`src/rtl/imem_fetch_unit.sv`:
```
// imem_fetch_unit
//   Instruction-fetch initiator for the instruction memory's combinational read
//   port. It keeps the PC, reads one word per cycle and hands {instr, pc} to
//   decode over a valid/ready handshake. It also handles redirect flushes,
//   decode back-pressure and misaligned-target faults.
//
//   Optional feature macro: FETCH_BUF_EN
//     defined   -> 2-entry output FIFO, so a single decode stall costs no bubble
//     undefined -> single output register (depth 1)
//
//   Buffer organisation: slot0 is always the head entry and drives
//   out_instr/out_pc directly. Because of that, the outputs keep their last
//   value whenever the buffer is empty or has been flushed. slot1 exists only
//   in the buffered build and holds the second entry.

module imem_fetch_unit #(
  parameter int ADDRWIDTH = 32,
  parameter int DATAWIDTH = 32,
  parameter logic [ADDRWIDTH-1:0] RESET_PC = ADDRWIDTH'(32'h01000000)
) (
  input  logic                 clock,
  input  logic                 reset,
  input  logic                 fetch_en,
  input  logic                 redirect_valid,
  input  logic [ADDRWIDTH-1:0] redirect_target,
  output logic                 out_valid,
  input  logic                 out_ready,
  output logic [DATAWIDTH-1:0] out_instr,
  output logic [ADDRWIDTH-1:0] out_pc,
  output logic                 fault,
  output logic [ADDRWIDTH-1:0] fault_pc,
  output logic [ADDRWIDTH-1:0] imem_address,
  output logic                 imem_read_write,
  output logic [DATAWIDTH-1:0] imem_data_in,
  input  logic [DATAWIDTH-1:0] imem_data_out
);

  // Buffer depth depends on the build option. The occupancy counter is wide
  // enough for the two-entry case.
`ifdef FETCH_BUF_EN
  localparam logic [1:0] DEPTH = 2'd2;
`else
  localparam logic [1:0] DEPTH = 2'd1;
`endif

  localparam logic [DATAWIDTH-1:0] NOP_INSTR = DATAWIDTH'(32'h00000013);
  localparam logic [ADDRWIDTH-1:0] PC_STEP   = ADDRWIDTH'(4);

  typedef enum logic {
    RUN   = 1'b0,
    FAULT = 1'b1
  } fetch_state_t;

  fetch_state_t         state;
  fetch_state_t         state_next;

  logic [ADDRWIDTH-1:0] pc;
  logic [1:0]           count;
  logic [1:0]           count_next;

  logic [DATAWIDTH-1:0] slot0_instr;
  logic [ADDRWIDTH-1:0] slot0_pc;
`ifdef FETCH_BUF_EN
  logic [DATAWIDTH-1:0] slot1_instr;
  logic [ADDRWIDTH-1:0] slot1_pc;
`endif

  logic                 pop;
  logic                 push;
  logic                 room;
  logic                 target_aligned;

  // The memory port is read-only and is addressed straight from the PC register.
  assign imem_address    = pc;
  assign imem_read_write = 1'b0;
  assign imem_data_in    = '0;

  // The head slot drives decode. Valid means the buffer holds at least one entry.
  assign out_valid = (count != 2'd0);
  assign out_instr = slot0_instr;
  assign out_pc    = slot0_pc;

  assign target_aligned = (redirect_target[1:0] == 2'b00);

  // This register holds the FSM state. Reset returns it to RUN.
  always_ff @(posedge clock) begin
    if (reset) begin
      state <= RUN;
    end else begin
      state <= state_next;
    end
  end

  // This block computes the next state, the handshake decisions and the next occupancy.
  // A redirect overrides everything: it flushes the buffer and voids any
  // pop on the same edge. In FAULT the buffer is already empty and nothing is pushed.
  always_comb begin
    state_next = state;
    pop        = 1'b0;
    push       = 1'b0;
    room       = 1'b0;
    count_next = count;

    if (redirect_valid) begin
      count_next = 2'd0;
      state_next = target_aligned ? RUN : FAULT;
    end else begin
      pop        = out_valid & out_ready;
      room       = (count < DEPTH) | pop;
      push       = (state == RUN) & fetch_en & room;
      count_next = count + 2'(push) - 2'(pop);
    end
  end

  // This block updates the PC and the fault record.
  // An aligned redirect loads the target and clears the fault. A misaligned
  // redirect records the target and leaves the PC unchanged. Otherwise the PC
  // advances by one word on each push and wraps naturally at the top of the address space.
  always_ff @(posedge clock) begin
    if (reset) begin
      pc       <= RESET_PC;
      fault    <= 1'b0;
      fault_pc <= '0;
    end else if (redirect_valid) begin
      if (target_aligned) begin
        pc    <= redirect_target;
        fault <= 1'b0;
      end else begin
        fault    <= 1'b1;
        fault_pc <= redirect_target;
      end
    end else if (push) begin
      pc <= pc + PC_STEP;
    end
  end

  // This block tracks buffer occupancy. A flush only zeroes the count.
  // The slot contents stay put, so the outputs hold their last values.
  always_ff @(posedge clock) begin
    if (reset) begin
      count <= 2'd0;
    end else begin
      count <= count_next;
    end
  end

`ifdef FETCH_BUF_EN
  // This block updates the two-entry FIFO slots.
  // A new word lands in slot0 when the head position becomes free on this
  // edge. Otherwise it lands in slot1. A pop from a full buffer moves slot1 up into slot0.
  always_ff @(posedge clock) begin
    if (reset) begin
      slot0_instr <= NOP_INSTR;
      slot0_pc    <= '0;
      slot1_instr <= '0;
      slot1_pc    <= '0;
    end else if (!redirect_valid) begin
      if (pop && (count == 2'd2)) begin
        slot0_instr <= slot1_instr;
        slot0_pc    <= slot1_pc;
      end
      if (push) begin
        if ((count == 2'd0) || (pop && (count == 2'd1))) begin
          slot0_instr <= imem_data_out;
          slot0_pc    <= pc;
        end else begin
          slot1_instr <= imem_data_out;
          slot1_pc    <= pc;
        end
      end
    end
  end
`else
  // This block updates the single output register.
  // A push only happens when the register is empty or is being popped, so the new word always replaces the head.
  always_ff @(posedge clock) begin
    if (reset) begin
      slot0_instr <= NOP_INSTR;
      slot0_pc    <= '0;
    end else if (!redirect_valid && push) begin
      slot0_instr <= imem_data_out;
      slot0_pc    <= pc;
    end
  end
`endif

endmodule

```
`config.mk`:
```
export PLATFORM = ihp-sg13g2
export DESIGN_NAME = imem_fetch_unit
export DESIGN_NICKNAME = d
export VERILOG_FILES = /design/src/rtl/imem_fetch_unit.sv
export SDC_FILE = /design/constraint.sdc
export NUM_CORES = 1
export LEC_CHECK = 0
export ABC_AREA = 1
export BUFFER_PORTS_ARGS = -buffer_cell sg13g2_buf_2
export CAP_MARGIN = 20
export CORE_MARGIN = 22
export CORE_UTILIZATION = 50
export CTS_CLUSTER_SIZE = 8
export DETAILED_ROUTE_END_ITERATION = 16
export GPL_TIMING_DRIVEN = 0
export PLACE_DENSITY = 0.8
export SLEW_MARGIN = 5
export SYNTH_ARGS = -nofsm -noshare
export SYNTH_HDL_FRONTEND = slang
export SYNTH_SLANG_ARGS = --single-unit
```
`constraint.sdc`:
```
create_clock -name clock -period 4.29 [get_ports clock]
set_input_delay 0.429 -clock clock [delete_from_list [all_inputs] [get_ports clock]]
set_output_delay 0.429 -clock clock [all_outputs]
set_load 0.01 [all_outputs]
```
==> out/results.txt, run 1 <==
Clock Pin Slew Worst Setup and Hold Paths: 30 ps
Final #Nets: 1226
IO buf count: 197
Setup violators final: 0
DR WL/cell: 26.7 um
Setup TNS: 0 ps
CTS Root Cell: buf_8
Worst-Skew Late Latency: 370 ps
Clk sinks: 131
CTS tree: done
Power per Cell Area: 229 nW/um^2
Core area: 22000 um^2
CP Max Fanout: 5
Max-fanout violation count: 1
Area after DPL: 14500 um^2
FP Rows: 39
H-tree Lvls: 5
Gate Count Post-Synth: 702
Cts bufs inserted: 49
CP arrival: 2980 ps
Final period utilization: 63.7%
CP delay by family, top: simple AND/OR/NAND/NOR gates
Total power: 3.65 mW
Clk buf depth: 3
Vias in the first global route: 6185
Type of the worst min-delay path: input pin to flop
Fin. Hold Viols: 0
Total grt overflow: 0
Count leader, synth: a21oi_1
# DRC: 0
Worst Setup End Kind: flop
Worst R2R Start: imem_address[2]
Distinct cell type count after synthesis: 25
Drt first pass iters: 4
Seq/Total Area, Yosys: 57.5%
Top cell type by total area after synthesis: dfrbpq_1
Status: finished, violations left
Register bit total from synthesis: 131
Critical path's slowest cell: nand4_1
Register-to-Register Setup Slack: 1560 ps
LEAKAGE: 492 nW
Req. time, crit path: 4540 ps
Critical path depth: 15
Crit path cell chain: nand2_2 -> nor3_2 -> nand4_1 -> nor3_2 -> nand4_1 -> nor3_2 -> nand4_1 -> nor3_2 -> nand4_1 -> nor3_2 -> nand2_1 -> nand2_1 -> nand3_1 -> nand2_1 -> a21oi_2
Largest net degree at the start of global routing: 17
Starting Density: 50.8%
CP peak stage delay: 330 ps
Largest cells by area after synthesis: dfrbpq_1, a21oi_1, o21ai_1
Drt total wl: 31000 um
Worst vdd ir: 5.14 mV
Via count: 6014
Die area: 37400 um^2
Maxcap violations: 0
Antenna diode count: 0
Fillers: 1009
Clock Skews: 7.60 ps
Final critical-path required period: 2730 ps
Top cells by count, synth: a21oi_1, o21ai_1, dfrbpq_1
Critical Path End: imem_address[31]
Antenna Nets Post-Route: 0
Number of tapcells: 0
Setup Fix Bufs, Post-CTS: 0
Fraction of layout cells with a size suffix above 1: 22.7%
R2R depth: 15
DIE HEIGHT: 193 um
Crit path top cell by count: nor3_2
Worst slew margin: 87.4%
Post-CTS Resized: 0
RSZ-0062 raised after global routing: false
Synthesis-to-finish area growth: 43.1%
Die extent in x: 193 um
RD Place Congestion: 0.554
Startpoint types: flop
Worst Path Class, Setup: flop to flop
Ys flop type: dfrbpq_1
CP Buf/Inv Count: 0
Critical Path Start: imem_address[2]
Overall routing resource usage: 10.9%
Initial antenna violation count: 0
Highest clock rate: 366 MHz
Failing checks: fanout limit
I/O pin count: 232
Reg2reg end: imem_address[31]
Slew Viols, Final: 0
Yosys top cell area share: 57.5%
Synth Cell Area: 11200 um^2
YS warnings: 1
Dpl hpwl: 25200 um
Worst-margin pin slew: 317 ps
Average size of a mapped cell: 15.9 um^2
Post-route cell area: 16000 um^2
DRT iter0 DRCs: 327
Post-DR vias/cell: 5.19
First-pass GRT wire length: 44400 um
Hold Buf Count CTS: 0
==> layout by cell type, fill, tap and decap left out, types with 2 or more instances in the layout <==
master	count
buf_8	36
tiehi	131
a221oi_1	8
nand2_1	38
buf_1	119
dfrbpq_1	131
and2_1	2
a21oi_2	2
xnor2_1	7
buf_4	3
o21ai_1	132
buf_2	197
buf_16	16
nand4_1	4
inv_1	113
a21oi_1	134
inv_2	2
nand2b_1	2
nor3_2	5
nor3_1	8
nand3_1	6
a21o_1	4
tielo	33
nor2_1	22
==> worst register-to-register path: cells and delay by family, from the launching register on <==
family / cells / stage delay (ps)
AO/OA/AOI/OAI: 1 / 50
flip-flops: 1 / 230
AND/OR/NAND/NOR: 14 / 2330
==> worst min-delay path by stage <==
stage,from,to,slack (ps),cells past startpoint
4_1_cts,reset,imem_address[5],160,2
2_1_floorplan,count[1],count[1],270,2
3_5_place_dp,out_instr[14],out_instr[14],280,2
5_1_grt,reset,imem_address[5],140,2
3_3_place_gp,fault_pc[20],fault_pc[20],270,2
6_report,reset,imem_address[5],170,2
==> final cells by class <==
| class | count | area, um^2 | area share, % |
|---|---|---|---|
| buffer | 80 | 651 | 4.08 |
| clock buffer | 49 | 1500 | 9.41 |
| clock inverter | 3 | 16.3 | 0.102 |
| inverter | 112 | 613 | 3.84 |
| multi-input combinational | 377 | 3470 | 21.7 |
| sequential | 131 | 6420 | 40.2 |
| tie | 164 | 1190 | 7.45 |
| timing repair buffer | 242 | 2110 | 13.2 |
==> stage by stage <==
stage / hold slack (ps) / instances / utilization (%) / worst slack (ps)
floorplan: 271 / 864 / - / 2180
global placement: 274 / 1061 / 64.2 / 1730
detailed placement: 278 / 1106 / 65.7 / 1670
CTS: 162 / 1158 / 72.6 / 1610
global route: 138 / 1158 / 72.6 / 1330
finish: 173 / 1158 / 72.6 / 1560
==> cell families (layout without fill, tap and decap cells) <==
group | Yosys count | in the layout | share of synthesized area (%)
flops | 131 | 131 | 57.5
xor+xnor | 7 | 7 | 0.910
buf+inv | 192 | 486 | 11.3
compound gates | 280 | 280 | 23.4
other cells | 2 | 164 | 0.130
simple gates | 90 | 90 | 6.82
==> flip-flops by register name (all words and copies together) (netlist names) <==
name	count
out_pc	32
count	2
imem_address	32
out_instr	32
fault	1
fault_pc	32
==> layer usage <==
metal	wire length (um)	up-vias	GRT usage, %
Metal2	15400	2704	27.2
Metal4	1640	0	0.365
Metal1	-	3151	-
Metal5	0	-	0
Metal3	14000	159	17.4
==> report_power, final <==
part | switching, mW | total (mW) | internal, mW
Combinational | 0.187 | 0.302 | 0.115
Clock | 0.461 | 1.57 | 1.11
Sequential | 0.0333 | 1.79 | 1.75
(Power assumes the default switching activity.)
==> run 2: changes to the inputs <==
clock period = 2.65 ns   (was 4.29 ns; I/O delays follow)
==> run 2 against run 1 <==
The run still ends with fanout limit unresolved. Worst setup slack worse by 1400 ps. Clock skew about the same. Fmax up 9.3%. Final area increased by 0.78%. Hold slack worse by 82 ps. Clock power increased by 61%. Sequential share of layout area decreased by 0.29 points. Combinational power up 63%. Non-clock buffer count grew 14. Total power is 62% higher. Critical path depth increased by 3. Critical endpoint unchanged. Largest cell class unchanged. Highest routed layer is now Metal5.
==> out/results.txt, run 2 (same netlist as run 1, synthesis figures left out) <==
# DRC: 0 (unchanged)
GRT Metal3 Usage: 17.4% (unchanged)
Maxcap violations: 0 (unchanged)
Fin worst setup slack: 151 ps (-1410 ps)
Max-fanout violation count: 1 (unchanged)
Slew Viols, Final: 0 (unchanged)
Startpoint types: flop
Clk sinks: 131 (unchanged)
First-pass GRT wire length: 44600 um (+0.37%)
Metal2 wire length: 15600 um (+1.7%)
Total power: 5.92 mW (+62%)
Vias in the first global route: 6199 (+0.23%)
CTS Root Cell: buf_8
Commonest non-fill, non-tap cells in the layout: buf_2, a21oi_1, o21ai_1
Power per Cell Area: 367 nW/um^2 (+61%)
Final #Nets: 1240 (+1.1%)
RD Place Congestion: 0.554 (unchanged)
H-tree Lvls: 5 (unchanged)
DIE HEIGHT: 193 um (unchanged)
Highest clock rate: 400 MHz (+9.3%)
CTS tree: done
Drt total wl: 31600 um (+2.0%)
Synthesis-to-finish area growth: 44.2%
Commonest non-fill, non-tap cell in the layout: buf_2
CP Max Fanout: 5 (unchanged)
Final period utilization: 94.3% (+31 points)
Cell depth of the worst min-delay path: 3 (+1)
Final core utilization: 73.2% (+0.57 points)
Core area: 22000 um^2 (unchanged)
Clock Pin Slew Worst Setup and Hold Paths: 20 ps (about the same)
Final critical-path required period: 2500 ps (-233 ps)
Cts bufs inserted: 49 (unchanged)
Clock Skews: 7.36 ps (-0.233 ps)
Dpl hpwl: 25200 um (unchanged)
Status: finished, violations left
Total grt overflow: 0 (unchanged)
Wire length on Metal3: 14200 um (+1.6%)
Antenna Nets Post-Route: 0 (unchanged)
DR WL/cell: 26.9 um (+0.74%)
Metal4 WL: 1750 um (+7.0%)
Starting Density: 50.8% (unchanged)
Worst Path Class, Setup: flop to flop
Number of tapcells: 0 (unchanged)
Fin cells: 1172 (+1.2%)
Fraction of layout cells with a size suffix above 1: 22.9% (+0.16 points)
I/O pin count: 232 (unchanged)
Setup violators final: 0 (unchanged)
LEAKAGE: 488 nW (-0.66%)
R2R depth: 18 (+3)
Antenna diode count: 0 (unchanged)
GR Util Metal2: 27.4% (+0.22 points)
Req. time, crit path: 2890 ps (-1650 ps)
Register-to-Register Setup Slack: 150 ps (-1410 ps)
Hold WS: 90.8 ps (-82.2 ps)
Placed Cells incl. Taps: 1106 (unchanged)
Worst slew margin: 87.3% (about the same)
Grt Metal4 use: 0.353% (-0.012 points)
Initial antenna violation count: 0 (unchanged)
Die area: 37400 um^2 (unchanged)
Clk buf depth: 3 (unchanged)
Worst Setup End Kind: flop
Most Crowded Layer GR: Metal2
Worst-margin pin slew: 318 ps (+1.58 ps)
Fillers: 987 (-2.2%)
DRT iter0 DRCs: 374 (+14%)
Die extent in x: 193 um (unchanged)
Pre-CTS setup slack: 32.3 ps (-1640 ps)
Post-DR vias/cell: 5.29 (+1.9%)
Worst vdd ir: 8.23 mV (+60%)
Drt first pass iters: 5 (+1)
Largest net degree at the start of global routing: 17 (unchanged)
Overall routing resource usage: 11.0% (+0.045 points)
Fin. Hold Viols: 0 (unchanged)
IO buf count: 197 (unchanged)
CP arrival: 2740 ps (-240 ps)
Via count: 6205 (+3.2%)
Type of the worst min-delay path: input pin to flop
Failing checks: fanout limit
Worst-Skew Late Latency: 370 ps (about the same)
FP Rows: 39 (unchanged)
Multi-input gate area: 3470 um^2 (unchanged)
Seq. cell area: 6420 um^2 (about the same)
run 2: worst paths after layout:
path / from / to
setup / recovery: imem_address[2] / imem_address[31]
hold / removal: redirect_target[11] / imem_address[11]
setup reg to reg: imem_address[2] / imem_address[31]
hold reg to reg: imem_address[1] / imem_address[1]
run 2: timing repair:
item,4_1_cts,5_1_grt
hold endpoints to repair,1,0
cloned,0,0
endpoints found under the setup margin,3,8
pin swaps,1,8
gates resized for setup,0,2
setup buffers,3,10
hold buffers,1,0
run 2: layout make-up:
cell class              instances  area share [%]
plain buffers                  80            4.04
clock buffers                  49            9.34
clock inverters                 3           0.101
inverters                     112            3.81
multi-input cells             377            21.6
flip-flops and latches        131            39.9
tie cells                     164            7.39
repair buffers                256            13.9
run 2: power by group:
group	internal [mW]	switching [mW]
Combinational	0.187	0.304
Clock	1.79	0.743
Sequential	2.84	0.0544
run 2: worst max-delay path, cell delays in order (launching register included):
cell      delay [ps]
dfrbpq_2         210
nand2_2           80
nor3_2           150
nand4_1          140
buf_2            120
nor3_2            80
nand4_1          130
buf_4            120
nor3_2           140
nand4_1          230
nor3_2           220
nand4_1          160
buf_2            130
nor3_2           150
nand2_1           80
nand2_1           50
nand3_1           70
nand2_1           60
a21oi_2           50
run 2: layer usage:
metal	share of wire [%]	vias to the layer above
Metal2	49	2804
Metal5	0.0095	-
Metal3	45	222
Metal1	-	3175
Metal4	5.6	4
run 2: per-stage QoR:
stage / cell area, um^2 / setup TNS (ps)
floorplan: 12300 / 0
global route: 16100 / -38.8
finish: 16100 / 0
global placement: 14100 / 0
CTS: 16000 / 0
detailed placement: 14500 / 0
==> run 3: changes to the inputs <==
CELL_PAD_IN_SITES_DETAIL_PLACEMENT = 1   (was unset)
CELL_PAD_IN_SITES_GLOBAL_PLACEMENT = 1   (was unset)
CORE_UTILIZATION = 39   (was 50)
PLACE_DENSITY = unset   (was 0.8)
PLACE_DENSITY_LB_ADDON = 0.1   (was unset)
==> run 3 against run 2 <==
Register-to-register slack about the same. Largest power group unchanged. The flow still finishes with violations (fanout limit). Die area grew 21%. Via count down 2.6%. Hold slack got worse by 5.7 ps. Count of clock-buffer cells in the layout did not move. Critical endpoint unchanged. Clock skew is 0.62 ps higher.
==> out/results.txt, run 3 (same netlist as run 1, synthesis figures left out) <==
Reg2reg end: imem_address[31]
# DRC: 0 (unchanged)
CP arrival: 2750 ps (about the same)
Overall routing resource usage: 10.3% (-0.71 points)
Antenna Nets Post-Route: 0 (unchanged)
Maxcap violations: 0 (unchanged)
Final period utilization: 94.5% (+0.21 points)
CP Buf/Inv Count: 3 (unchanged)
Initial antenna violation count: 0 (unchanged)
Critical path's slowest cell: dfrbpq_1
Slew Viols, Final: 0 (unchanged)
Drt first pass iters: 4 (-1)
Req. time, crit path: 2900 ps (about the same)
Post-DR vias/cell: 5.19 (-2.0%)
CTS tree: done
CP peak stage delay: 230 ps (about the same)
Vias in the first global route: 6470 (+4.4%)
Core area: 28100 um^2 (+28%)
Dpl hpwl: 28800 um (+14%)
LEAKAGE: 740 nW (+51%)
Total power: 5.93 mW (+0.27%)
Hold WS: 85.1 ps (-5.74 ps)
Final critical-path required period: 2510 ps (+5.67 ps)
Post-CTS Resized: 0 (unchanged)
Startpoint types: flop
Via count: 6042 (-2.6%)
Total grt overflow: 0 (unchanged)
Setup violators final: 0 (unchanged)
Highest clock rate: 399 MHz (-0.23%)
Worst slew margin: 84.3% (-3.0 points)
Number of tapcells: 0 (unchanged)
IO buf count: 197 (unchanged)
CP delay by family, top: simple AND/OR/NAND/NOR gates
RD Place Congestion: 0.570 (+2.8%)
I/O pin count: 232 (unchanged)
CP Max Fanout: 5 (unchanged)
DR WL/cell: 30.3 um (+12%)
Type of the worst min-delay path: input pin to flop
Clk buf depth: 3 (unchanged)
Commonest non-fill, non-tap cell in the layout: buf_2
Worst vdd ir: 5.83 mV (-29%)
Synthesis-to-finish area growth: 43.7%
FP Rows: 44 (+13%)
Worst-Skew Late Latency: 370 ps (about the same)
Die extent in x: 213 um (+10%)
H-tree Lvls: 5 (unchanged)
CTS Root Cell: buf_8
DRT iter0 DRCs: 254 (-32%)
Max-fanout violation count: 1 (unchanged)
Crit path top cell by count: nor3_2
R2R depth: 18 (unchanged)
Antenna diode count: 0 (unchanged)
Clk sinks: 131 (unchanged)
Commonest non-fill, non-tap cells in the layout: buf_2, a21oi_1, o21ai_1
DIE HEIGHT: 213 um (+10%)
Power per Cell Area: 370 nW/um^2 (+0.57%)
Cts bufs inserted: 49 (unchanged)
First-pass GRT wire length: 50900 um (+14%)
Drt total wl: 35200 um (+12%)
Hold Path End: imem_address[9]
Worst-margin pin slew: 393 ps (+75.1 ps)
Pre-CTS setup slack: -80.1 ps (-112 ps)
Hold Crit Start: redirect_target[9]
Fraction of layout cells with a size suffix above 1: 22.9% (+0.071 points)
Worst Path Class, Setup: flop to flop
Largest net degree at the start of global routing: 17 (unchanged)
Cell depth of the worst min-delay path: 3 (unchanged)
Clock Pin Slew Worst Setup and Hold Paths: 30 ps (about the same)
Final #Nets: 1232 (-0.65%)
Status: finished, violations left
Failing checks: fanout limit
Worst R2R Start: imem_address[3]
Crit path cell chain: nand2_2 -> nor3_2 -> nand4_1 -> buf_4 -> nor3_2 -> nand4_1 -> buf_4 -> nor3_2 -> nand4_1 -> nor3_2 -> nand4_1 -> buf_2 -> nor3_2 -> nand2_1 -> nand2_1 -> nand3_1 -> nand2_1 -> a21oi_2
Worst Setup End Kind: flop
Register-to-Register Setup Slack: 140 ps (about the same)
Fin worst setup slack: 145 ps (-5.67 ps)
Clock Skews: 7.98 ps (+0.621 ps)
Die area: 45500 um^2 (+21%)
Starting Density: 39.7% (-11 points)
Fin. Hold Viols: 0 (unchanged)
run 3: cell count changes in the layout (fill, tap and decap cells not counted), sizes merged:
cell	previous run	this run
buf	384	376
run 3: cell type report:
type                            instances  area (um^2)
Inverter                              112          613
Sequential cell                       131         6420
Clock buffer                           49         1500
Fill cell                            1962        12000
Tie cell                              164         1190
Buffer                                 80          651
Clock inverter                          3         16.3
Timing Repair Buffer                  248         2190
Multi-Input combinational cell        377         3470
run 3: metal layers:
metal / global-route usage, % / routed length [um] / vias up
Metal1: - / - / 3159
Metal2: 25.4 / 18900 / 2797
Metal3: 16.6 / 15900 / 86
Metal4: 0.108 / 455 / 0
Metal5: 0 / 0 / -
run 3: worst max path at each step:
stage | startpoint | to | slack, ps | depth (start not counted)
after floorplan | imem_address[3] | imem_address[30] | 540 | 14
after global placement | imem_address[3] | imem_address[31] | -20 | 15
after detailed placement | imem_address[3] | imem_address[31] | -80 | 15
after CTS | imem_address[3] | imem_address[31] | 30 | 16
after global routing | imem_address[3] | imem_address[31] | -70 | 18
final | imem_address[3] | imem_address[31] | 140 | 18
run 3: timing repair:
action / 4_1_cts / 5_1_grt
endpoints found under the hold margin: 1 / 0
pin swaps: 1 / 1
hold buffers: 1 / 0
setup endpoints to repair: 3 / 7
setup buffers: 2 / 3
cloned: 0 / 0
run 3: power breakdown:
group	switching, mW	internal, mW
logic	0.319	0.187
registers	0.0556	2.84
clock network	0.743	1.79
run 3: worst min-delay path: stages:
cell and delay, ps:
buf_2 60, nand2_1 40, a21oi_1 60
run 3: per-stage QoR:
step	cells	util, %	TNS, ps	area (um^2)
after floorplan	864	-	0	12300
after global placement	1061	50.3	-34.4	14100
after detailed placement	1106	51.5	-177	14500
after CTS	1161	57.0	0	16000
after global routing	1164	57.1	-149	16100
final	1164	57.1	0	16100
